The PDK used here is ASAP7 with modified .lib files: the timing, capacitance and power values were changed, while the .lef, .gds and wire RC files are unchanged. All results below are for the modified .lib, and differ from what the original PDK gives.

File: src/rtl/usb_fs_rx_frontend.sv
// Passive full-speed USB receive front end: 4x-oversampled DPLL, SYNC/EOP framing,
// NRZI decode and bit unstuffing. Define USB_RX_PID_CHECK_EN to check the PID byte.
module usb_fs_rx_frontend #(
  parameter int unsigned SYNC_STAGES = 2,
  parameter int unsigned RST_CYCLES  = 120
) (
  input  logic       clk_48mhz,
  input  logic       reset,
  input  logic       usb_dp_in,
  input  logic       usb_dn_in,
  input  logic       rx_en,
  output logic [1:0] line_state,
  output logic       pkt_start,
  output logic [7:0] data,
  output logic       data_valid,
  output logic       pkt_end,
  output logic       pkt_err,
  output logic       bus_reset
);

  localparam int unsigned CNT_W = $clog2(RST_CYCLES + 1);
  localparam logic [1:0] LS_SE0 = 2'b00;
  localparam logic [1:0] LS_K   = 2'b01;
  localparam logic [1:0] LS_J   = 2'b10;
  localparam logic [1:0] LS_SE1 = 2'b11;

  typedef enum logic [1:0] {
    ST_IDLE,
    ST_SYNC,
    ST_DATA,
    ST_EOP
  } state_e;

  logic [SYNC_STAGES-1:0] dp_sync_q;
  logic [SYNC_STAGES-1:0] dn_sync_q;
  logic [1:0]             line_d;
  logic [1:0]             line_state_q;
  logic [CNT_W-1:0]       se0_cnt_q;
  logic                   bus_reset_q;
  logic [1:0]             phase_q;
  logic                   jk_change;
  logic                   sample;
  logic                   nrzi_bit;
  state_e                 state_q;
  logic [1:0]             prev_sym_q;
  logic [1:0]             zero_cnt_q;
  logic [2:0]             ones_cnt_q;
  logic [2:0]             bit_cnt_q;
  logic [7:0]             shift_q;
  logic [7:0]             shift_d;
  logic [7:0]             data_q;
  logic                   pkt_start_q;
  logic                   data_valid_q;
  logic                   pkt_end_q;
  logic                   pkt_err_q;
  logic                   resid_err_q;
  logic                   pid_fail;

`ifdef USB_RX_PID_CHECK_EN
  logic first_byte_q;
  logic pid_err_q;
  assign pid_fail = pid_err_q;
`else
  assign pid_fail = 1'b0;
`endif

  assign line_d     = {dp_sync_q[SYNC_STAGES-1], dn_sync_q[SYNC_STAGES-1]};
  assign line_state = line_state_q;
  assign pkt_start  = pkt_start_q;
  assign data       = data_q;
  assign data_valid = data_valid_q;
  assign pkt_end    = pkt_end_q;
  assign pkt_err    = pkt_err_q;
  assign bus_reset  = bus_reset_q;

  // Metastability chain feeding the registered line state
  always_ff @(posedge clk_48mhz) begin
    if (reset) begin
      dp_sync_q    <= '0;
      dn_sync_q    <= '0;
      line_state_q <= LS_SE0;
    end else begin
      dp_sync_q    <= {dp_sync_q[SYNC_STAGES-2:0], usb_dp_in};
      dn_sync_q    <= {dn_sync_q[SYNC_STAGES-2:0], usb_dn_in};
      line_state_q <= line_d;
    end
  end

  // Bus reset tracks line_state: high from the RST_CYCLES-th consecutive SE0 clock
  always_ff @(posedge clk_48mhz) begin
    if (reset) begin
      se0_cnt_q   <= '0;
      bus_reset_q <= 1'b0;
    end else if (line_d == LS_SE0) begin
      if (se0_cnt_q != CNT_W'(RST_CYCLES)) begin
        se0_cnt_q <= se0_cnt_q + CNT_W'(1);
      end
      bus_reset_q <= (se0_cnt_q >= CNT_W'(RST_CYCLES - 1));
    end else begin
      se0_cnt_q   <= '0;
      bus_reset_q <= 1'b0;
    end
  end

  // DPLL: phase is 0 on the first clock a new J/K level shows on line_state
  assign jk_change = (line_d[1] ^ line_d[0]) && (line_state_q[1] ^ line_state_q[0])
                     && (line_d != line_state_q);

  always_ff @(posedge clk_48mhz) begin
    if (reset) begin
      phase_q <= 2'd0;
    end else if (jk_change) begin
      phase_q <= 2'd0;
    end else begin
      phase_q <= phase_q + 2'd1;
    end
  end

  assign sample   = (phase_q == 2'd2);
  assign nrzi_bit = (line_state_q == prev_sym_q);
  assign shift_d  = {nrzi_bit, shift_q[7:1]};

  always_ff @(posedge clk_48mhz) begin
    if (reset) begin
      state_q      <= ST_IDLE;
      prev_sym_q   <= LS_SE0;
      zero_cnt_q   <= 2'd0;
      ones_cnt_q   <= 3'd0;
      bit_cnt_q    <= 3'd0;
      shift_q      <= 8'd0;
      data_q       <= 8'd0;
      pkt_start_q  <= 1'b0;
      data_valid_q <= 1'b0;
      pkt_end_q    <= 1'b0;
      pkt_err_q    <= 1'b0;
      resid_err_q  <= 1'b0;
`ifdef USB_RX_PID_CHECK_EN
      first_byte_q <= 1'b0;
      pid_err_q    <= 1'b0;
`endif
    end else begin
      pkt_start_q  <= 1'b0;
      data_valid_q <= 1'b0;
      pkt_end_q    <= 1'b0;
      pkt_err_q    <= 1'b0;
      if (sample) begin
        prev_sym_q <= line_state_q;
      end
      if (!rx_en) begin
        state_q <= ST_IDLE;
        if (state_q == ST_DATA || state_q == ST_EOP) begin
          pkt_end_q <= 1'b1;
          pkt_err_q <= 1'b1;
        end
      end else begin
        case (state_q)
          ST_IDLE: begin
            if (sample && line_state_q == LS_K && prev_sym_q == LS_J) begin
              state_q    <= ST_SYNC;
              zero_cnt_q <= 2'd1;
            end
          end
          ST_SYNC: begin
            if (sample) begin
              if (line_state_q == LS_SE0 || line_state_q == LS_SE1) begin
                state_q <= ST_IDLE;
              end else if (!nrzi_bit) begin
                if (zero_cnt_q != 2'd3) begin
                  zero_cnt_q <= zero_cnt_q + 2'd1;
                end
              end else if (line_state_q == LS_K && zero_cnt_q == 2'd3) begin
                state_q     <= ST_DATA;
                pkt_start_q <= 1'b1;
                ones_cnt_q  <= 3'd0;
                bit_cnt_q   <= 3'd0;
                resid_err_q <= 1'b0;
`ifdef USB_RX_PID_CHECK_EN
                first_byte_q <= 1'b1;
                pid_err_q    <= 1'b0;
`endif
              end else begin
                state_q <= ST_IDLE;
              end
            end
          end
          ST_DATA: begin
            if (sample) begin
              if (line_state_q == LS_SE0) begin
                state_q     <= ST_EOP;
                resid_err_q <= (bit_cnt_q != 3'd0);
              end else if (line_state_q == LS_SE1) begin
                state_q   <= ST_IDLE;
                pkt_end_q <= 1'b1;
                pkt_err_q <= 1'b1;
              end else if (ones_cnt_q == 3'd6) begin
                // Stuff slot: a 0 is dropped, a 1 is a stuffing violation
                if (nrzi_bit) begin
                  state_q   <= ST_IDLE;
                  pkt_end_q <= 1'b1;
                  pkt_err_q <= 1'b1;
                end else begin
                  ones_cnt_q <= 3'd0;
                end
              end else begin
                shift_q    <= shift_d;
                ones_cnt_q <= nrzi_bit ? ones_cnt_q + 3'd1 : 3'd0;
                bit_cnt_q  <= bit_cnt_q + 3'd1;
                if (bit_cnt_q == 3'd7) begin
                  data_q       <= shift_d;
                  data_valid_q <= 1'b1;
`ifdef USB_RX_PID_CHECK_EN
                  if (first_byte_q) begin
                    first_byte_q <= 1'b0;
                    pid_err_q    <= (shift_d[7:4] != ~shift_d[3:0]);
                  end
`endif
                end
              end
            end
          end
          ST_EOP: begin
            // A long SE0 closes the packet without waiting for J
            if (bus_reset_q) begin
              state_q   <= ST_IDLE;
              pkt_end_q <= 1'b1;
              pkt_err_q <= 1'b1;
            end else if (sample && line_state_q != LS_SE0) begin
              state_q   <= ST_IDLE;
              pkt_end_q <= 1'b1;
              pkt_err_q <= (line_state_q == LS_J) ? (resid_err_q | pid_fail) : 1'b1;
            end
          end
        endcase
      end
    end
  end

endmodule

File: config.mk
export PLATFORM = asap7
export DESIGN_NAME = usb_fs_rx_frontend
export DESIGN_NICKNAME = d
export VERILOG_FILES = /design/src/rtl/usb_fs_rx_frontend.sv
export SDC_FILE = /design/constraint.sdc
export NUM_CORES = 1
export LEC_CHECK = 0
export ABC_AREA = 1
export BC_NLDM_LIB_FILES = /design/modified/asap7sc7p5t_AO_RVT_FF_nldm_211120.lib /design/modified/asap7sc7p5t_INVBUF_RVT_FF_nldm_220122.lib /design/modified/asap7sc7p5t_OA_RVT_FF_nldm_211120.lib /design/modified/asap7sc7p5t_SIMPLE_RVT_FF_nldm_211120.lib /design/modified/asap7sc7p5t_SEQ_RVT_FF_nldm_220123.lib
export BUFFER_PORTS_ARGS = -buffer_cell BUFx2_ASAP7_75t_R
export CORE_ASPECT_RATIO = 1.1
export CORE_UTILIZATION = 50
export CORNER = BC
export CTS_BUF_LIST = BUFx4_ASAP7_75t_R
export DETAILED_ROUTE_END_ITERATION = 6
export PLACE_DENSITY = 0.68
export SYNTH_ARGS = -nofsm -noshare
export SYNTH_HDL_FRONTEND = slang
export SYNTH_SLANG_ARGS = --single-unit
File: constraint.sdc
# times in ps, capacitances in fF
create_clock -name clk_48mhz -period 220 [get_ports clk_48mhz]
set_input_delay 22 -clock clk_48mhz [delete_from_list [all_inputs] [get_ports clk_48mhz]]
set_output_delay 22 -clock clk_48mhz [all_outputs]
set_load 1 [all_outputs]
File: asap7_excerpts/config.mk
# Excerpt of asap7/config.mk
# A value set with ?= is a default, which the design's own settings replace.
export DONT_USE_CELLS          = *x1p*_ASAP7* *xp*_ASAP7*
export DONT_USE_CELLS          += SDF* ICG*
export MIN_ROUTING_LAYER       ?= M2
export MIN_CLK_ROUTING_LAYER   ?= M4
export MAX_ROUTING_LAYER       ?= M7
File: asap7_excerpts/tech.lef
# Excerpt of asap7/lef/asap7_tech_1x_201209.lef
LAYER M2
  TYPE ROUTING ;
  DIRECTION HORIZONTAL ;
  WIDTH 0.018 ;
  PITCH 0.045 0.036 ;
END M2
LAYER M3
  TYPE ROUTING ;
  DIRECTION VERTICAL ;
  PITCH 0.036 ;
  WIDTH 0.018 ;
END M3
LAYER M4
  TYPE ROUTING ;
  DIRECTION HORIZONTAL ;
  PITCH 0.048 ;
  WIDTH 0.024 ;
END M4
LAYER M5
  TYPE ROUTING ;
  DIRECTION VERTICAL ;
  PITCH 0.048 ;
  WIDTH 0.024 ;
END M5
LAYER M6
  TYPE ROUTING ;
  DIRECTION HORIZONTAL ;
  PITCH 0.064 ;
  WIDTH 0.032 ;
END M6
LAYER M7
  TYPE ROUTING ;
  DIRECTION VERTICAL ;
  PITCH 0.064 ;
  WIDTH 0.032 ;
  TYPE ROUTING ;
  DIRECTION VERTICAL ;
END M7
# Excerpt of asap7/lef/asap7sc7p5t_28_R_1x_220121a.lef
SITE asap7sc7p5t
  CLASS CORE ;
  SIZE 0.054 BY 0.270 ;
END asap7sc7p5t
File: asap7_excerpts/setRC.tcl
# Excerpt of asap7/setRC.tcl
# kohm/um and fF/um, for estimates until the routed wires are extracted.
set_layer_rc -layer M2 -resistance 4.62311E-02 -capacitance 1.84542E-01
set_layer_rc -layer M3 -resistance 3.63251E-02 -capacitance 1.53955E-01
set_layer_rc -layer M4 -resistance 2.03083E-02 -capacitance 1.89434E-01
set_layer_rc -layer M5 -resistance 1.93005E-02 -capacitance 1.71593E-01
set_layer_rc -layer M6 -resistance 1.18619E-02 -capacitance 1.76146E-01
set_layer_rc -layer M7 -resistance 1.25311E-02 -capacitance 1.47030E-01
set_wire_rc -signal -resistance 3.23151E-02 -capacitance 1.73323E-01
set_wire_rc -clock -resistance 5.13971E-02 -capacitance 1.44549E-01
File: asap7_excerpts/modified/cells.lib
/* modified .lib: these are not the original PDK's values */
/* Excerpt of the modified library that the flow read. Cells: for some kinds of gate, the type with
   the most total area after synthesis of run 1. It also covers part of the worst setup path after
   synthesis of run 1. Some of that path's arcs have their delay table, with only the index points
   near the path's slews and loads. Where several tables fit an arc's edges, the slowest sets its
   delay; tables that set no delay on this path are left out. The other tables are samples, cut to
   their first index points. Units and nominal conditions, the same in each file, are given once.
   Other cells, attributes and tables are omitted. */
/* /design/modified/asap7sc7p5t_AO_RVT_FF_nldm_211120.lib (modified) */
library (asap7sc7p5t_AO_RVT_FF_nldm_211120) {
  delay_model : table_lookup;
  capacitive_load_unit (1,ff);
  leakage_power_unit : "1pW";
  time_unit : "1ps";
  voltage_unit : "1V";
  input_threshold_pct_fall : 50;
  input_threshold_pct_rise : 50;
  nom_voltage : 0.77;
  output_threshold_pct_fall : 50;
  output_threshold_pct_rise : 50;
  slew_lower_threshold_pct_fall : 10;
  slew_lower_threshold_pct_rise : 10;
  slew_upper_threshold_pct_fall : 90;
  slew_upper_threshold_pct_rise : 90;
  lu_table_template (delay_template_7x7_x1) {
    variable_1 : input_net_transition;
    variable_2 : total_output_net_capacitance;
  }
  power_lut_template (power_template_7x7_x1) {
    variable_1 : input_transition_time;
    variable_2 : total_output_net_capacitance;
  }
  cell (AO21x1_ASAP7_75t_R) {
    area : 0.08748;
    pin (Y) {
      direction : output;
      function : "(A1 * A2) + (B)";
      timing () {
        related_pin : "A1";
        timing_sense : positive_unate;
        timing_type : combinational;
        cell_fall (delay_template_7x7_x1) {
          index_1 ("5, 10");
          index_2 ("0.72, 1.44, 2.88");
          values ( \
            "8.55426, 9.86466, 12.1345", \
            "9.44976, 10.7594, 13.0321" \
          );
        }
      }
    }
    pin (A1) {
      direction : input;
      capacitance : 0.607608;
      rise_capacitance : 0.607608;
      fall_capacitance : 0.599365;
    }
    pin (A2) {
      direction : input;
      capacitance : 0.62149;
      rise_capacitance : 0.62149;
      fall_capacitance : 0.621321;
    }
    pin (B) {
      direction : input;
      capacitance : 0.621774;
      rise_capacitance : 0.614282;
      fall_capacitance : 0.621774;
    }
  }
  cell (AOI21x1_ASAP7_75t_R) {
    area : 0.11664;
    leakage_power () {
      value : 90.4877;
    }
    pin (Y) {
      direction : output;
      function : "(!A1 * !B) + (!A2 * !B)";
      timing () {
        related_pin : "B";
        timing_sense : negative_unate;
        timing_type : combinational;
        when : "(A1 * !A2)";
        cell_rise (delay_template_7x7_x1) {
          index_1 ("5, 10, 20");
          index_2 ("0.36, 0.72");
          values ( \
            "3.94934, 4.54455", \
            "4.83002, 5.42675", \
            "6.07014, 6.86658" \
          );
        }
      }
      internal_power () {
        related_pin : "B";
        when : "(!A1 * !A2)";
        rise_power (power_template_7x7_x1) {
          index_1 ("5, 10");
          index_2 ("0.36, 0.72");
          values ( \
            "0.201376, 0.204341", \
            "0.197987, 0.199632" \
          );
        }
      }
    }
    pin (A1) {
      direction : input;
      capacitance : 1.21499;
      rise_capacitance : 1.19881;
      fall_capacitance : 1.21499;
    }
    pin (A2) {
      direction : input;
      capacitance : 1.06797;
      rise_capacitance : 1.06706;
      fall_capacitance : 1.06797;
    }
    pin (B) {
      direction : input;
      capacitance : 1.21679;
      rise_capacitance : 1.21679;
      fall_capacitance : 1.21435;
    }
  }
}
/* /design/modified/asap7sc7p5t_INVBUF_RVT_FF_nldm_220122.lib (modified) */
library (asap7sc7p5t_INVBUF_RVT_FF_nldm_211120) {
  lu_table_template (delay_template_7x7_x1) {
    variable_1 : input_net_transition;
    variable_2 : total_output_net_capacitance;
  }
  cell (BUFx6f_ASAP7_75t_R) {
    area : 0.1458;
    leakage_power () {
      value : 180.042;
    }
    pin (Y) {
      direction : output;
      function : "A";
      timing () {
        related_pin : "A";
        timing_sense : positive_unate;
        timing_type : combinational;
        cell_fall (delay_template_7x7_x1) {
          index_1 ("5, 10, 20");
          index_2 ("5.76, 11.52");
          values ( \
            "7.84287, 9.45988", \
            "8.84062, 10.4695", \
            "10.67, 12.2691" \
          );
        }
      }
    }
    pin (A) {
      direction : input;
      capacitance : 1.59979;
      rise_capacitance : 1.59979;
      fall_capacitance : 1.59554;
    }
  }
  cell (INVx1_ASAP7_75t_R) {
    area : 0.04374;
    leakage_power () {
      value : 23.1575;
    }
    pin (Y) {
      direction : output;
      function : "!A";
    }
    pin (A) {
      direction : input;
      capacitance : 0.936691;
      rise_capacitance : 0.936639;
      fall_capacitance : 0.936691;
    }
  }
  cell (INVx4_ASAP7_75t_R) {
    area : 0.08748;
    pin (Y) {
      direction : output;
      function : "!A";
      timing () {
        related_pin : "A";
        timing_sense : negative_unate;
        timing_type : combinational;
        cell_rise (delay_template_7x7_x1) {
          index_1 ("10, 20, 40");
          index_2 ("5.76, 11.52");
          values ( \
            "6.49652, 9.43688", \
            "8.5194, 11.9816", \
            "11.2808, 15.9418" \
          );
        }
      }
    }
    pin (A) {
      direction : input;
      capacitance : 3.55282;
      rise_capacitance : 3.55282;
      fall_capacitance : 3.54777;
    }
  }
}
/* /design/modified/asap7sc7p5t_OA_RVT_FF_nldm_211120.lib (modified) */
library (asap7sc7p5t_OA_RVT_FF_nldm_211120) {
  lu_table_template (delay_template_7x7_x1) {
    variable_1 : input_net_transition;
    variable_2 : total_output_net_capacitance;
  }
  cell (OAI21x1_ASAP7_75t_R) {
    area : 0.11664;
    leakage_power () {
      value : 60.4392;
    }
    pin (Y) {
      direction : output;
      function : "(!A1 * !A2) + (!B)";
      timing () {
        related_pin : "A1";
        timing_sense : negative_unate;
        timing_type : combinational;
        cell_rise (delay_template_7x7_x1) {
          index_1 ("5, 10, 20");
          index_2 ("0.72, 1.44, 2.88");
          values ( \
            "4.72694, 5.91482, 8.21314", \
            "5.6603, 6.82955, 9.13489", \
            "7.21798, 8.66419, 11.1336" \
          );
        }
      }
    }
    pin (A1) {
      direction : input;
      capacitance : 1.23921;
      rise_capacitance : 1.23921;
      fall_capacitance : 1.22492;
    }
    pin (A2) {
      direction : input;
      capacitance : 1.07892;
      rise_capacitance : 1.07761;
      fall_capacitance : 1.07892;
    }
    pin (B) {
      direction : input;
      capacitance : 1.37889;
      rise_capacitance : 1.37827;
      fall_capacitance : 1.37889;
    }
  }
}
/* /design/modified/asap7sc7p5t_SIMPLE_RVT_FF_nldm_211120.lib (modified) */
library (asap7sc7p5t_SIMPLE_RVT_FF_nldm_250407) {
  lu_table_template (delay_template_7x7) {
    variable_1 : input_net_transition;
    variable_2 : total_output_net_capacitance;
  }
  power_lut_template (power_template_7x7) {
    variable_1 : input_transition_time;
    variable_2 : total_output_net_capacitance;
  }
  cell (AND3x1_ASAP7_75t_R) {
    area : 0.08748;
    cell_leakage_power : 55.4548;
    leakage_power () {
      value : 55.4548;
    }
    pin (Y) {
      direction : output;
      function : "(A * B * C)";
      timing () {
        related_pin : "A";
        timing_sense : positive_unate;
        timing_type : combinational;
        cell_rise (delay_template_7x7) {
          index_1 ("5, 10, 20");
          index_2 ("0.72, 1.44");
          values ( \
            "12.8275, 14.9123", \
            "13.8502, 15.9234", \
            "15.8773, 17.9614" \
          );
        }
      }
    }
    pin (A) {
      direction : input;
      capacitance : 0.816653;
      rise_capacitance : 0.815527;
      fall_capacitance : 0.816653;
    }
    pin (B) {
      direction : input;
      capacitance : 0.765559;
      rise_capacitance : 0.765559;
      fall_capacitance : 0.751595;
    }
    pin (C) {
      direction : input;
      capacitance : 0.806771;
      rise_capacitance : 0.806771;
      fall_capacitance : 0.791848;
    }
  }
  cell (NAND2x1_ASAP7_75t_R) {
    area : 0.08748;
    cell_leakage_power : 74.4833;
    leakage_power () {
      value : 74.4833;
    }
    pin (Y) {
      direction : output;
      function : "(!A) + (!B)";
      timing () {
        related_pin : "A";
        timing_sense : negative_unate;
        timing_type : combinational;
        cell_rise (delay_template_7x7) {
          index_1 ("5, 10, 20");
          index_2 ("0.72, 1.44");
          values ( \
            "5.42846, 6.83004", \
            "6.57579, 7.98574", \
            "8.60601, 10.2836" \
          );
        }
      }
    }
    pin (A) {
      direction : input;
      capacitance : 1.18688;
      rise_capacitance : 1.18688;
      fall_capacitance : 1.14984;
    }
    pin (B) {
      direction : input;
      capacitance : 1.1886;
      rise_capacitance : 1.18683;
      fall_capacitance : 1.1886;
    }
  }
  cell (NOR2x1_ASAP7_75t_R) {
    area : 0.08748;
    cell_leakage_power : 54.5888;
    leakage_power () {
      value : 54.5888;
    }
    pin (Y) {
      direction : output;
      function : "(!A * !B)";
      internal_power () {
        related_pin : "B";
        rise_power (power_template_7x7) {
          index_1 ("5, 10, 20");
          index_2 ("0.72, 1.44");
          values ( \
            "0.355494, 0.363709", \
            "0.34636, 0.353173", \
            "0.344746, 0.348203" \
          );
        }
      }
    }
    pin (A) {
      direction : input;
      capacitance : 1.22017;
      rise_capacitance : 1.17908;
      fall_capacitance : 1.22017;
    }
    pin (B) {
      direction : input;
      capacitance : 1.23669;
      rise_capacitance : 1.23669;
      fall_capacitance : 1.2345;
    }
  }
  cell (NOR2x2_ASAP7_75t_R) {
    area : 0.1458;
    pin (Y) {
      direction : output;
      function : "(!A * !B)";
      timing () {
        related_pin : "B";
        timing_sense : negative_unate;
        timing_type : combinational;
        cell_fall (delay_template_7x7) {
          index_1 ("5, 10, 20");
          index_2 ("5.76, 11.52");
          values ( \
            "5.82015, 9.34866", \
            "6.61014, 10.1634", \
            "8.18834, 11.7931" \
          );
        }
      }
    }
    pin (A) {
      direction : input;
      capacitance : 2.36131;
      rise_capacitance : 2.28343;
      fall_capacitance : 2.36131;
    }
    pin (B) {
      direction : input;
      capacitance : 2.49377;
      rise_capacitance : 2.49377;
      fall_capacitance : 2.48904;
    }
  }
  cell (OR4x1_ASAP7_75t_R) {
    area : 0.10206;
    cell_leakage_power : 50.5347;
    leakage_power () {
      value : 50.5347;
    }
    pin (Y) {
      direction : output;
      function : "(A) + (B) + (C) + (D)";
      timing () {
        related_pin : "A";
        timing_sense : positive_unate;
        timing_type : combinational;
        cell_rise (delay_template_7x7) {
          index_1 ("5, 10");
          index_2 ("0.72, 1.44, 2.88");
          values ( \
            "6.14215, 7.41034, 9.78873", \
            "7.01976, 8.28947, 10.6748" \
          );
        }
      }
    }
    pin (A) {
      direction : input;
      capacitance : 0.716054;
      rise_capacitance : 0.716054;
      fall_capacitance : 0.714364;
    }
    pin (B) {
      direction : input;
      capacitance : 0.668873;
      rise_capacitance : 0.656337;
      fall_capacitance : 0.668873;
    }
    pin (C) {
      direction : input;
      capacitance : 0.667444;
      rise_capacitance : 0.653636;
      fall_capacitance : 0.667444;
    }
    pin (D) {
      direction : input;
      capacitance : 0.687183;
      rise_capacitance : 0.67217;
      fall_capacitance : 0.687183;
    }
  }
  cell (XOR2x2_ASAP7_75t_R) {
    area : 0.16038;
    cell_leakage_power : 105.672;
    leakage_power () {
      value : 105.672;
    }
    pin (Y) {
      direction : output;
      function : "(A * !B) + (!A * B)";
      timing () {
        related_pin : "A";
        timing_sense : non_unate;
        timing_type : combinational;
        cell_rise (delay_template_7x7) {
          index_1 ("5, 10, 20");
          index_2 ("1.44, 2.88, 5.76");
          values ( \
            "21.5932, 24.0099, 28.1238", \
            "22.9649, 25.3854, 29.4984", \
            "25.3503, 27.7729, 31.8885" \
          );
        }
      }
    }
    pin (A) {
      direction : input;
      capacitance : 1.06553;
      rise_capacitance : 0.983029;
      fall_capacitance : 1.06553;
    }
    pin (B) {
      direction : input;
      capacitance : 1.15746;
      rise_capacitance : 1.15746;
      fall_capacitance : 1.15046;
    }
  }
}
/* /design/modified/asap7sc7p5t_SEQ_RVT_FF_nldm_220123.lib (modified) */
library (asap7sc7p5t_SEQ_RVT_FF_nldm_220123) {
  lu_table_template (delay_template_7x7) {
    variable_1 : input_net_transition;
    variable_2 : total_output_net_capacitance;
  }
  power_lut_template (passive_power_template_7x1) {
    variable_1 : input_transition_time;
  }
  cell (DFFHQNx1_ASAP7_75t_R) {
    area : 0.2916;
    leakage_power () {
      value : 128.093;
    }
    pin (QN) {
      direction : output;
      function : "IQN";
      timing () {
        related_pin : "CLK";
        timing_sense : non_unate;
        timing_type : rising_edge;
        cell_fall (delay_template_7x7) {
          index_1 ("5, 10");
          index_2 ("5.76, 11.52");
          values ( \
            "47.4, 61.2909", \
            "48.8368, 62.7139" \
          );
        }
      }
    }
    pin (CLK) {
      direction : input;
      capacitance : 0.579431;
      rise_capacitance : 0.574368;
      fall_capacitance : 0.579431;
      internal_power () {
        when : "(!D * !QN)";
        fall_power (passive_power_template_7x1) {
          index_1 ("5, 10");
          values ( \
            "0.540154, 0.535794" \
          );
        }
      }
    }
    pin (D) {
      direction : input;
      capacitance : 0.689698;
      rise_capacitance : 0.689698;
      fall_capacitance : 0.687374;
    }
    ff (IQN,IQNN) {
      clocked_on : "CLK";
      next_state : "!D";
    }
  }
}
# results with the modified .lib
### The excerpt's cells in the synthesized netlist of run 1

Cells by type
* DFFHQNx1: number 48, total area 13.997 um2
* NOR2x1: number 52, total area 4.549 um2
* AOI21x1: number 32, total area 3.732 um2
* NAND2x1: number 26, total area 2.274 um2
* INVx1: number 51, total area 2.231 um2
* AO21x1: number 25, total area 2.187 um2
* OAI21x1: number 14, total area 1.633 um2
* AND3x1: number 9, total area 0.787 um2
* BUFx6f: number 4, total area 0.583 um2
* NOR2x2: number 4, total area 0.583 um2
* INVx4: number 5, total area 0.437 um2
* OR4x1: number 2, total area 0.204 um2
* XOR2x2: number 1, total area 0.160 um2
* other types (13): number 47, total area 6.051 um2
* total: number 320, total area 39.410 um2

### Slew, load and delay along the worst setup path after synthesis of run 1

No wires, ideal clock.

* path kind: register -> register
* launch clock arrival: 0.0 ps

Arcs
* DFFHQNx1: timing arc CLK to QN, transitions rise to fall, input slew 0.0 ps, fanout 6, output load 7.57 fF, cell delay 50.3 ps
* INVx3: timing arc A to Y, transitions fall to rise, input slew 43.7 ps, fanout 2, output load 3.68 fF, cell delay 10.8 ps
* NOR2x2: timing arc B to Y, transitions rise to fall, input slew 13.1 ps, fanout 8, output load 9.99 fF, cell delay 9.7 ps
* INVx4: timing arc A to Y, transitions fall to rise, input slew 15.2 ps, fanout 5, output load 7.13 fF, cell delay 8.3 ps
* NOR3x2: timing arc C to Y, transitions rise to fall, input slew 10.8 ps, fanout 3, output load 6.36 fF, cell delay 9.2 ps
* INVx4: timing arc A to Y, transitions fall to rise, input slew 13.0 ps, fanout 3, output load 6.46 fF, cell delay 7.5 ps
* NOR2x2: timing arc B to Y, transitions rise to fall, input slew 9.7 ps, fanout 4, output load 6.34 fF, cell delay 6.9 ps
* BUFx6f: timing arc A to Y, transitions fall to fall, input slew 12.4 ps, fanout 10, output load 5.99 fF, cell delay 9.4 ps
* AO21x1: timing arc A1 to Y, transitions fall to fall, input slew 5.1 ps, fanout 1, output load 1.21 fF, cell delay 9.5 ps
* AOI21x1: timing arc B to Y, transitions fall to rise, input slew 5.9 ps, fanout 1, output load 0.69 fF, cell delay 4.6 ps

* arrival: 126.2 ps
* data required time: 205.8 ps
* setup slack: 79.6 ps

# results with the modified .lib
==> flow_metrics.env, run 1 <==
export IMPL_status="completed"
export IMPL_cts_tree="done"
export IMPL_std_cell_rows=34
export IMPL_die_h_um=11.31
export IMPL_fin_nets=347
export IMPL_ios=20
export IMPL_yosys_register_bits=48
export IMPL_grt_pass1_wl_mm=1.020
export IMPL_synth_area_um2=39.41
export IMPL_relSlewSlack_pct=75.03
export IMPL_crit_path_frequent_cell="INVx4"
export IMPL_fin_crit_sh_pct=71.29
export IMPL_syn_nets=325
export IMPL_skew_ps=2.719
export IMPL_cpPeakStageDelay_ps=63
export IMPL_n_fill_cell=421
export IMPL_initial_utilization_pct=50.96
export IMPL_die_x_um=10.46
export IMPL_p_int_w=0.0002957
export IMPL_grt_max_degree=26
export IMPL_synth_area_leaders="DFFHQNx1 36%, NOR2x1 12%, AOI21x1 9.5%"
export IMPL_cts_buffer_depth=2
export IMPL_irDropWorstVdd_uv=3907
export IMPL_multi_input_area_um2=21.68
export IMPL_htree_levels=2
export IMPL_vias=2380
export IMPL_gp_congestion=0.5343
export IMPL_grt_pass1_vias=2328
export IMPL_m2_usage_pct=14.35
export IMPL_dpl_hpwl_um=445
export IMPL_worst_pin_slew_ps=79.90
export IMPL_cpLargestDelayFamily="flip-flops"
export IMPL_path_buf_inv=3
export IMPL_drive_above_1_share_pct=18.66
export IMPL_cts_resized_gates=0
export IMPL_finalSetupTns_ps=0
export IMPL_instances_no_fill=411
export IMPL_yosysWarnings=1
export IMPL_clk_pin_slew_ps=15
export IMPL_via_per_inst=5.791
export IMPL_synthCells=320
export IMPL_slew_viol_final=0
export IMPL_dp_cells=401
export IMPL_hold_viol=0
export IMPL_seq_area_frac_synth_pct=35.52
export IMPL_cp_data_arrival_time_ps=175
export IMPL_reg2reg_depth=8
export IMPL_endpoint_kind="flop"
export IMPL_cts_sinks=48
export IMPL_rsz0062_at_grt="false"
export IMPL_clk_latency_ps=27
export IMPL_critPathMaxFanout=13
export IMPL_area_growth_pct=8.952
export IMPL_clkPwrFrac_pct=34.7
export IMPL_clockRootBuffer="BUFx4"
export IMPL_drtPass1Iterations=2
export IMPL_grt_overflow_total=0
export IMPL_critical_path_class="reg -> reg"
export IMPL_grt_util_m4_pct=1.907
export IMPL_synth_top_area_share_pct=35.52
export IMPL_cts_setup_buffers=0
export IMPL_avgSynthCellArea_um2=0.1232
export IMPL_whs_path_depth=3
export IMPL_comb_power_share_pct=10.7
export IMPL_dieArea_um2=118.3
export IMPL_io_buffers=19
export IMPL_swShare_pct=36.71
export IMPL_p_per_area_nw_per_um2=10880
export IMPL_drc=0
export IMPL_drv_cap=0
export IMPL_numCtsBuffers=5
export IMPL_whs_ps=5.508
export IMPL_yosysTopAreaCell="DFFHQNx1"
export IMPL_min_period_ps=156.8
export IMPL_switchingPower_w=0.0001716
export IMPL_setup_violations=0
export IMPL_post_drt_wl_per_cell_um=1.411
export IMPL_path_cells="NOR2x2 -> INVx4 -> NOR3x2 -> INVx4 -> NOR2x2 -> INVx4 -> NOR2x1 -> AOI211x1"
export IMPL_worstPathRequired_ps=238
export IMPL_groute_usage_overall_pct=6.516
export IMPL_totalWireLength_um=580
export IMPL_coreArea_um2=77.33
export IMPL_seq_power_share_pct=54.7
export IMPL_max_freq_ghz=6.376
export IMPL_m3_usage_pct=13.56
export IMPL_hold_buffers=2
export IMPL_critical_path_depth=8
export IMPL_yosysUniqueCellTypes=26
export IMPL_regArea_um2=14.00
export IMPL_ant_nets=0
export IMPL_drtIter0Drc=43
export IMPL_insertedDiodeCount=0
export IMPL_power_w=0.0004673
export IMPL_cp_start_kind="flop"
export IMPL_min_path_type="in -> reg"
export IMPL_grt_most_used_layer="M2"
export IMPL_p_leak_nw=22.51
export IMPL_slowest_stage="DFFHQNx1"
state kept, by name, summed over array words and instances (netlist names), 3 cells and up:
name / cells
data: 8
se0_cnt_q: 7
shift_q: 7
bit_cnt_q: 3
ones_cnt_q: 3
worst min-delay path, delay by kind of cell:
kind	cells	cell delay, ps
AO/OA/AOI/OAI	1	3
buffers and inverters	1	8
AND/OR/NAND/NOR	1	9
through the flow:
stage / setup WS (ps) / cell area [um^2] / utilization, %
2_1_floorplan: 79.60 / 39.41 / -
3_3_place_gp: 64.25 / 42.08 / 54.41
3_5_place_dp: 62.89 / 42.08 / 54.41
4_1_cts: 64.04 / 42.94 / 55.52
5_1_grt: 56.06 / 42.94 / 55.52
6_report: 63.16 / 42.94 / 55.52
power groups by stage:
stage,Combinational (W),Sequential [W],Clock (W)
finish,0.0000498,0.000255,0.000162
global placement,0.0000496,0.000264,0
CTS,0.0000503,0.000256,0.000165
floorplan,0.0000450,0.000263,0
global route,0.0000526,0.000256,0.000171
detailed placement,0.0000496,0.000264,0
layer usage:
metal  vias to the layer above  wire, um  share of wire [%]
M1                        1056         -                  -
M2                        1247       245                 42
M3                          61       291                 50
M4                          16        28                4.8
M5                           0        16                2.8
M6                           0         0                  0
M7                           -         0                  0
area by class of cell:
| type | count | area share [%] |
|---|---|---|
| timing repair buffer | 23 | 3.973 |
| clock buffer | 5 | 1.188 |
| sequential | 48 | 32.60 |
| tap | 68 | 4.618 |
| clock inverter | 3 | 0.4754 |
| inverter | 59 | 6.655 |
| multi-input combinational | 205 | 50.49 |
logic make-up after synthesis:
group                  share of synthesized area, %
XOR/XNOR                                     0.4070
flip-flops                                    35.52
AND/OR/NAND/NOR                               30.08
AO/OA/AOI/OAI                                 24.53
buffers and inverters                         9.471
Yosys cell counts (all sizes together):
cell    instances
AOI21          32
OR2             1
AOI211          8
BUF             8
OAI21          14
OR3             1
NOR2           56
AO21           25
NOR3            7
NAND2          29
OR4             2
DFFHQN         48
OA21            7
NAND3           4
AND2            8
XOR2            1
INV            59
AND3            9
AND5            1
placed cells by master, fill, tap and decap left out:
| master | Yosys | layout |
|---|---|---|
| INVx1 | 51 | 52 |
| NOR2x1 | 52 | 52 |
| DFFHQNx1 | 48 | 48 |
| AOI21x1 | 32 | 32 |
| NAND2x1 | 26 | 26 |
| AO21x1 | 25 | 25 |
| BUFx2 | 4 | 21 |
| OAI21x1 | 14 | 14 |
| AND3x1 | 9 | 9 |
| AND2x2 | 8 | 8 |
| AOI211x1 | 8 | 8 |
| OA21x2 | 7 | 7 |
| INVx4 | 5 | 6 |
| NOR3x1 | 5 | 5 |
| BUFx4 | 0 | 5 |
| NOR2x2 | 4 | 4 |
| NAND3x1 | 4 | 4 |
| NAND2x2 | 3 | 3 |
| INVx2 | 2 | 2 |
| INVx3 | 1 | 2 |
| NOR3x2 | 2 | 2 |
| OR4x1 | 2 | 2 |
| BUFx3 | 0 | 2 |
| AND5x1 | 1 | 1 |
| OR2x2 | 1 | 1 |
| OR3x1 | 1 | 1 |
| XOR2x2 | 1 | 1 |
path summary, 6_finish.rpt:
| kind | endpoint | slack, ps | start |
|---|---|---|---|
| setup reg to reg | shift_q[7]$_SDFFE_PP0P_ | 63 | state_q[1]$_SDFFE_PP0P_ |
| hold reg to reg | dn_sync_q[1]$_SDFF_PP0_ | 28 | dn_sync_q[0]$_SDFF_PP0_ |
| hold / removal | pkt_end$_SDFF_PP0_ | 6 | rx_en |
| setup / recovery | shift_q[7]$_SDFFE_PP0P_ | 63 | state_q[1]$_SDFFE_PP0P_ |
(Power assumes the default switching activity.)
==> run 2, diff against run 1 <==
==> constraint.sdc (replaced) <==
# times in ps, capacitances in fF
create_clock -name clk_48mhz -period 155 [get_ports clk_48mhz]
set_input_delay 15.5 -clock clk_48mhz [delete_from_list [all_inputs] [get_ports clk_48mhz]]
set_output_delay 15.5 -clock clk_48mhz [all_outputs]
set_load 1 [all_outputs]
# results with the modified .lib
==> flow_metrics.env, run 2 (synthesis gave the netlist of run 1 again) <==
export IMPL_htree_levels=2
export IMPL_rsz0062_at_grt="false"
export IMPL_grt_pass1_wl_mm=1.055
export IMPL_irDropWorstVdd_uv=6102
export IMPL_critical_path_class="reg -> reg"
export IMPL_worstPathRequired_ps=173
export IMPL_skew_ps=2.376
export IMPL_min_path_type="in -> reg"
export IMPL_hold_end="dn_sync_q[0]$_SDFF_PP0_"
export IMPL_cts_setup_buffers=0
export IMPL_largest_reg_flops=8
export IMPL_max_freq_ghz=7.464
export IMPL_clk_latency_ps=27
export IMPL_cts_tree="done"
export IMPL_whs_path_depth=3
export IMPL_vias=2487
export IMPL_fin_nets=356
export IMPL_drtIter0Drc=44
export IMPL_m3WireLength_um=302
export IMPL_power_w=0.0006675
export IMPL_rr_startpoint="state_q[0]$_SDFFE_PP0P_"
export IMPL_coreArea_um2=77.33
export IMPL_p_leak_nw=23.27
export IMPL_worst_pin_slew_ps=42.00
export IMPL_switchingPower_w=0.0002457
export IMPL_critPathMaxFanout=13
export IMPL_reg2reg_depth=9
export IMPL_cp_start_kind="flop"
export IMPL_endpoint_kind="flop"
export IMPL_std_cell_rows=34
export IMPL_clockRootBuffer="BUFx4"
export IMPL_wl_m4_um=31
export IMPL_hold_buffers=3
export IMPL_die_x_um=10.46
export IMPL_insertedDiodeCount=0
export IMPL_slew_viol_final=0
export IMPL_groute_usage_overall_pct=6.771
export IMPL_min_period_ps=134.0
export IMPL_drv_cap=0
export IMPL_grt_max_degree=25
export IMPL_drtPass1Iterations=3
export IMPL_drive_above_1_share_pct=20.74
export IMPL_relSlewSlack_pct=86.88
export IMPL_ios=20
export IMPL_wl_m2_um=253
export IMPL_clk_pin_slew_ps=14
export IMPL_finalSetupTns_ps=0
export IMPL_totalWireLength_um=598
export IMPL_grt_overflow_total=0
export IMPL_clkPwrFrac_pct=34.4
export IMPL_via_per_inst=5.921
export IMPL_cts_buffer_depth=2
export IMPL_numCtsBuffers=5
export IMPL_post_drt_wl_per_cell_um=1.424
export IMPL_grt_pass1_vias=2464
export IMPL_p_int_w=0.0004218
export IMPL_gp_congestion=0.5553
export IMPL_r2r_end="shift_q[7]$_SDFFE_PP0P_"
export IMPL_hold_viol=0
export IMPL_comb_power_share_pct=11.5
export IMPL_p_per_area_nw_per_um2=15270
export IMPL_status="completed"
export IMPL_dieArea_um2=118.3
export IMPL_cts_resized_gates=0
export IMPL_ff2ff_setup_slack_ps=21
export IMPL_io_buffers=19
export IMPL_dpl_hpwl_um=467
export IMPL_cts_sinks=48
export IMPL_mostFrequentLayoutCells="52 x INVx1, 52 x NOR2x1, 48 x DFFHQNx1, 32 x AOI21x1, 26 x NAND2x1"
export IMPL_fin_crit_sh_pct=86.43
export IMPL_swShare_pct=36.80
export IMPL_cp_data_arrival_time_ps=152
export IMPL_area_growth_pct=10.91
export IMPL_die_h_um=11.31
export IMPL_initial_utilization_pct=50.96
export IMPL_hp_start="usb_dn_in"
export IMPL_setup_violations=0
export IMPL_ant_nets=0
export IMPL_seq_power_share_pct=54.1
export IMPL_drc=0
[run 2: how the worst max path moves through the flow]
stage	start	end	cells past startpoint
after global routing	state_q[0]$_SDFFE_PP0P_	shift_q[7]$_SDFFE_PP0P_	9
after CTS	state_q[0]$_SDFFE_PP0P_	shift_q[7]$_SDFFE_PP0P_	9
after global placement	state_q[0]$_SDFFE_PP0P_	shift_q[7]$_SDFFE_PP0P_	9
after floorplan	state_q[0]$_SDFFE_PP0P_	shift_q[3]$_SDFFE_PP0P_	9
after detailed placement	state_q[0]$_SDFFE_PP0P_	shift_q[7]$_SDFFE_PP0P_	9
final	state_q[0]$_SDFFE_PP0P_	shift_q[7]$_SDFFE_PP0P_	9
[run 2: critical path: stages, from the launching register on]
cell	delay, ps
DFFHQNx1	43
INVx3	9
NOR2x2	9
INVx4	9
NOR3x2	10
INVx4	8
NOR2x2	9
INVx4	11
NOR2x1	6
AOI211x1	6
[run 2: power by group through the flow]
stage | Clock, W | Sequential (W) | Combinational (W)
detailed placement | 0 | 0.000373 | 0.0000756
CTS | 0.000233 | 0.000362 | 0.0000769
global placement | 0 | 0.000373 | 0.0000753
floorplan | 0 | 0.000373 | 0.0000639
global route | 0.000245 | 0.000362 | 0.0000803
finish | 0.000230 | 0.000361 | 0.0000766
[run 2: per-layer routing]
layer	track usage, %	share of wire (%)	vias to the layer above
M1	-	-	1074
M2	15.42	42	1343
M3	13.96	51	57
M4	1.805	5.2	13
M5	1.698	1.8	0
M6	0	0	0
M7	0	0	-
[run 2: final cells by class]
| class | instances | area, um^2 |
|---|---|---|
| sequential | 48 | 14.00 |
| clock inverter | 3 | 0.2041 |
| fill | 454 | 33.62 |
| multi-input combinational | 205 | 21.68 |
| inverter | 59 | 2.858 |
| tap | 68 | 1.983 |
| timing repair buffer | 32 | 2.479 |
| clock buffer | 5 | 0.5103 |
[run 2: metrics by stage]
step	utilization (%)	cell area (um^2)	hold WS, ps	setup WS [ps]	instances
after floorplan	-	39.41	16.00	14.60	320
after global placement	55.32	42.78	22.81	20.69	409
after detailed placement	55.32	42.78	22.90	19.71	409
after CTS	56.52	43.71	0.1913	22.07	420
after global routing	56.52	43.71	0.01768	13.87	420
final	56.52	43.71	0.6127	21.03	420
==> run 3, diff against run 2 <==
--- a/config.mk
+++ b/config.mk
@@ -14,6 +14,7 @@
 export CTS_BUF_LIST = BUFx4_ASAP7_75t_R
 export DETAILED_ROUTE_END_ITERATION = 6
 export PLACE_DENSITY = 0.68
+export REMOVE_ABC_BUFFERS = 1
 export SYNTH_ARGS = -nofsm -noshare
 export SYNTH_HDL_FRONTEND = slang
 export SYNTH_SLANG_ARGS = --single-unit
# results with the modified .lib
==> flow_metrics.env, run 3 (synthesis gave the netlist of run 1 again) <==
export IMPL_min_period_ps=138.3
export IMPL_slowest_stage="DFFHQNx1"
export IMPL_cpLargestDelayFamily="flip-flops"
export IMPL_ios=20
export IMPL_totalWireLength_um=602
export IMPL_drv_cap=0
export IMPL_mostFrequentLayoutCells="52 x INVx1, 52 x NOR2x1, 48 x DFFHQNx1, 32 x AOI21x1, 26 x NAND2x1"
export IMPL_cts_sinks=48
export IMPL_critPathMaxFanout=13
export IMPL_gp_congestion=0.5297
export IMPL_power_w=0.0006787
export IMPL_insertedDiodeCount=0
export IMPL_cts_buffer_depth=2
export IMPL_critical_path_class="reg -> reg"
export IMPL_worst_pin_slew_ps=44.90
export IMPL_dpl_hpwl_um=470
export IMPL_dieArea_um2=118.3
export IMPL_cts_tree="done"
export IMPL_drtIter0Drc=15
export IMPL_rsz0062_at_grt="false"
export IMPL_p_per_area_nw_per_um2=15460
export IMPL_max_freq_ghz=7.232
export IMPL_ant_nets=0
export IMPL_path_cells="NOR2x2 -> INVx4 -> NOR3x2 -> INVx4 -> NOR2x2 -> INVx4 -> NOR2x1 -> AOI211x1"
export IMPL_crit_path_frequent_cell="INVx4"
export IMPL_fin_crit_sh_pct=89.20
export IMPL_grt_overflow_total=0
export IMPL_hold_viol=0
export IMPL_swShare_pct=37.34
export IMPL_clkPwrFrac_pct=35.5
export IMPL_setup_violations=0
export IMPL_grt_pass1_wl_mm=1.027
export IMPL_cts_resized_gates=0
export IMPL_cts_setup_buffers=0
export IMPL_p_int_w=0.0004253
export IMPL_relSlewSlack_pct=85.97
export IMPL_coreArea_um2=77.33
export IMPL_largest_reg_flops=8
export IMPL_fin_util_pct=56.77
export IMPL_seq_power_share_pct=53.2
export IMPL_clk_latency_ps=27
export IMPL_fin_nets=358
export IMPL_cp_start_kind="flop"
export IMPL_groute_usage_overall_pct=6.661
export IMPL_grt_pass1_vias=2442
export IMPL_n_fill_cell=442
export IMPL_initial_utilization_pct=50.96
export IMPL_m3WireLength_um=308
export IMPL_min_path_type="in -> reg"
export IMPL_cp_data_arrival_time_ps=157
export IMPL_wl_m4_um=37
export IMPL_whs_ps=5.246
export IMPL_grt_max_degree=25
export IMPL_die_h_um=11.31
export IMPL_path_buf_inv=3
export IMPL_htree_levels=2
export IMPL_p_leak_nw=23.36
export IMPL_cpPeakStageDelay_ps=50
export IMPL_clk_pin_slew_ps=14
export IMPL_status="completed"
export IMPL_die_x_um=10.46
export IMPL_via_per_inst=5.972
export IMPL_drive_above_1_share_pct=21.19
export IMPL_numCtsBuffers=5
export IMPL_worstPathRequired_ps=174
export IMPL_hold_buffers=5
export IMPL_switchingPower_w=0.0002534
export IMPL_area_growth_pct=11.39
export IMPL_drtPass1Iterations=2
export IMPL_clockRootBuffer="BUFx4"
export IMPL_io_buffers=19
export IMPL_comb_power_share_pct=11.3
export IMPL_wl_m2_um=243
export IMPL_finalSetupTns_ps=0
export IMPL_vias=2520
export IMPL_slew_viol_final=0
export IMPL_std_cell_rows=34
export IMPL_drc=0
export IMPL_irDropWorstVdd_uv=5174
export IMPL_skew_ps=3.084
export IMPL_post_drt_wl_per_cell_um=1.427
export IMPL_endpoint_kind="flop"
[run 3: cell count changes in the layout (fill, tap and decap cells not counted)]
cell   change
INVx3      -1
INVx5      +2
INVx4      -1
BUFx2      +2
[run 3: metal layers]
layer  track usage, %  up-vias  part of all wire [%]
M4              1.839       15                   6.1
M5              1.842        0                   2.0
M7                  0        -                     0
M2              14.11     1340                    40
M6                  0        0                     0
M3              14.47       87                    51
M1                  -     1078                     -
[run 3: stage by stage]
| stage | area [um^2] | cells | setup WS (ps) |
|---|---|---|---|
| floorplan | 38.53 | 312 | 0.6253 |
| global placement | 42.78 | 409 | 17.45 |
| detailed placement | 42.78 | 409 | 16.37 |
| CTS | 43.90 | 422 | 19.00 |
| global route | 43.90 | 422 | 12.83 |
| finish | 43.90 | 422 | 16.73 |
[run 3: area by class of cell]
type	instances	area [um^2]	share of cell area, %
multi-input combinational	205	21.68	49.39
sequential	48	14.00	31.88
inverter	59	2.858	6.509
timing repair buffer	34	2.624	5.978
tap	68	1.983	4.517
clock buffer	5	0.5103	1.162
clock inverter	3	0.2479	0.5646
[run 3: power by group through the flow]
stage	Clock, W	Combinational [W]	Sequential (W)
global route	0.000258	0.0000806	0.000361
detailed placement	0	0.0000751	0.000373
CTS	0.000247	0.0000772	0.000361
floorplan	0	0.0000548	0.000375
global placement	0	0.0000747	0.000373
finish	0.000241	0.0000767	0.000361
[run 3: worst register-to-register path: cells and delay by family, from the launching register on]
kind	cells	stage delay [ps]
AO/OA/AOI/OAI	1	6
flip-flops	1	50
buffers and inverters	3	33
AND/OR/NAND/NOR	4	42
[run 3: path summary, 6_finish.rpt]
check,startpoint,end,slack [ps],cells after the start
min,reset,data[3]$_SDFFE_PP0P_,5,3
max,state_q[1]$_SDFFE_PP0P_,shift_q[7]$_SDFFE_PP0P_,17,8
max reg2reg,state_q[1]$_SDFFE_PP0P_,shift_q[7]$_SDFFE_PP0P_,17,8
min reg2reg,dn_sync_q[0]$_SDFF_PP0_,dn_sync_q[1]$_SDFF_PP0_,28,1
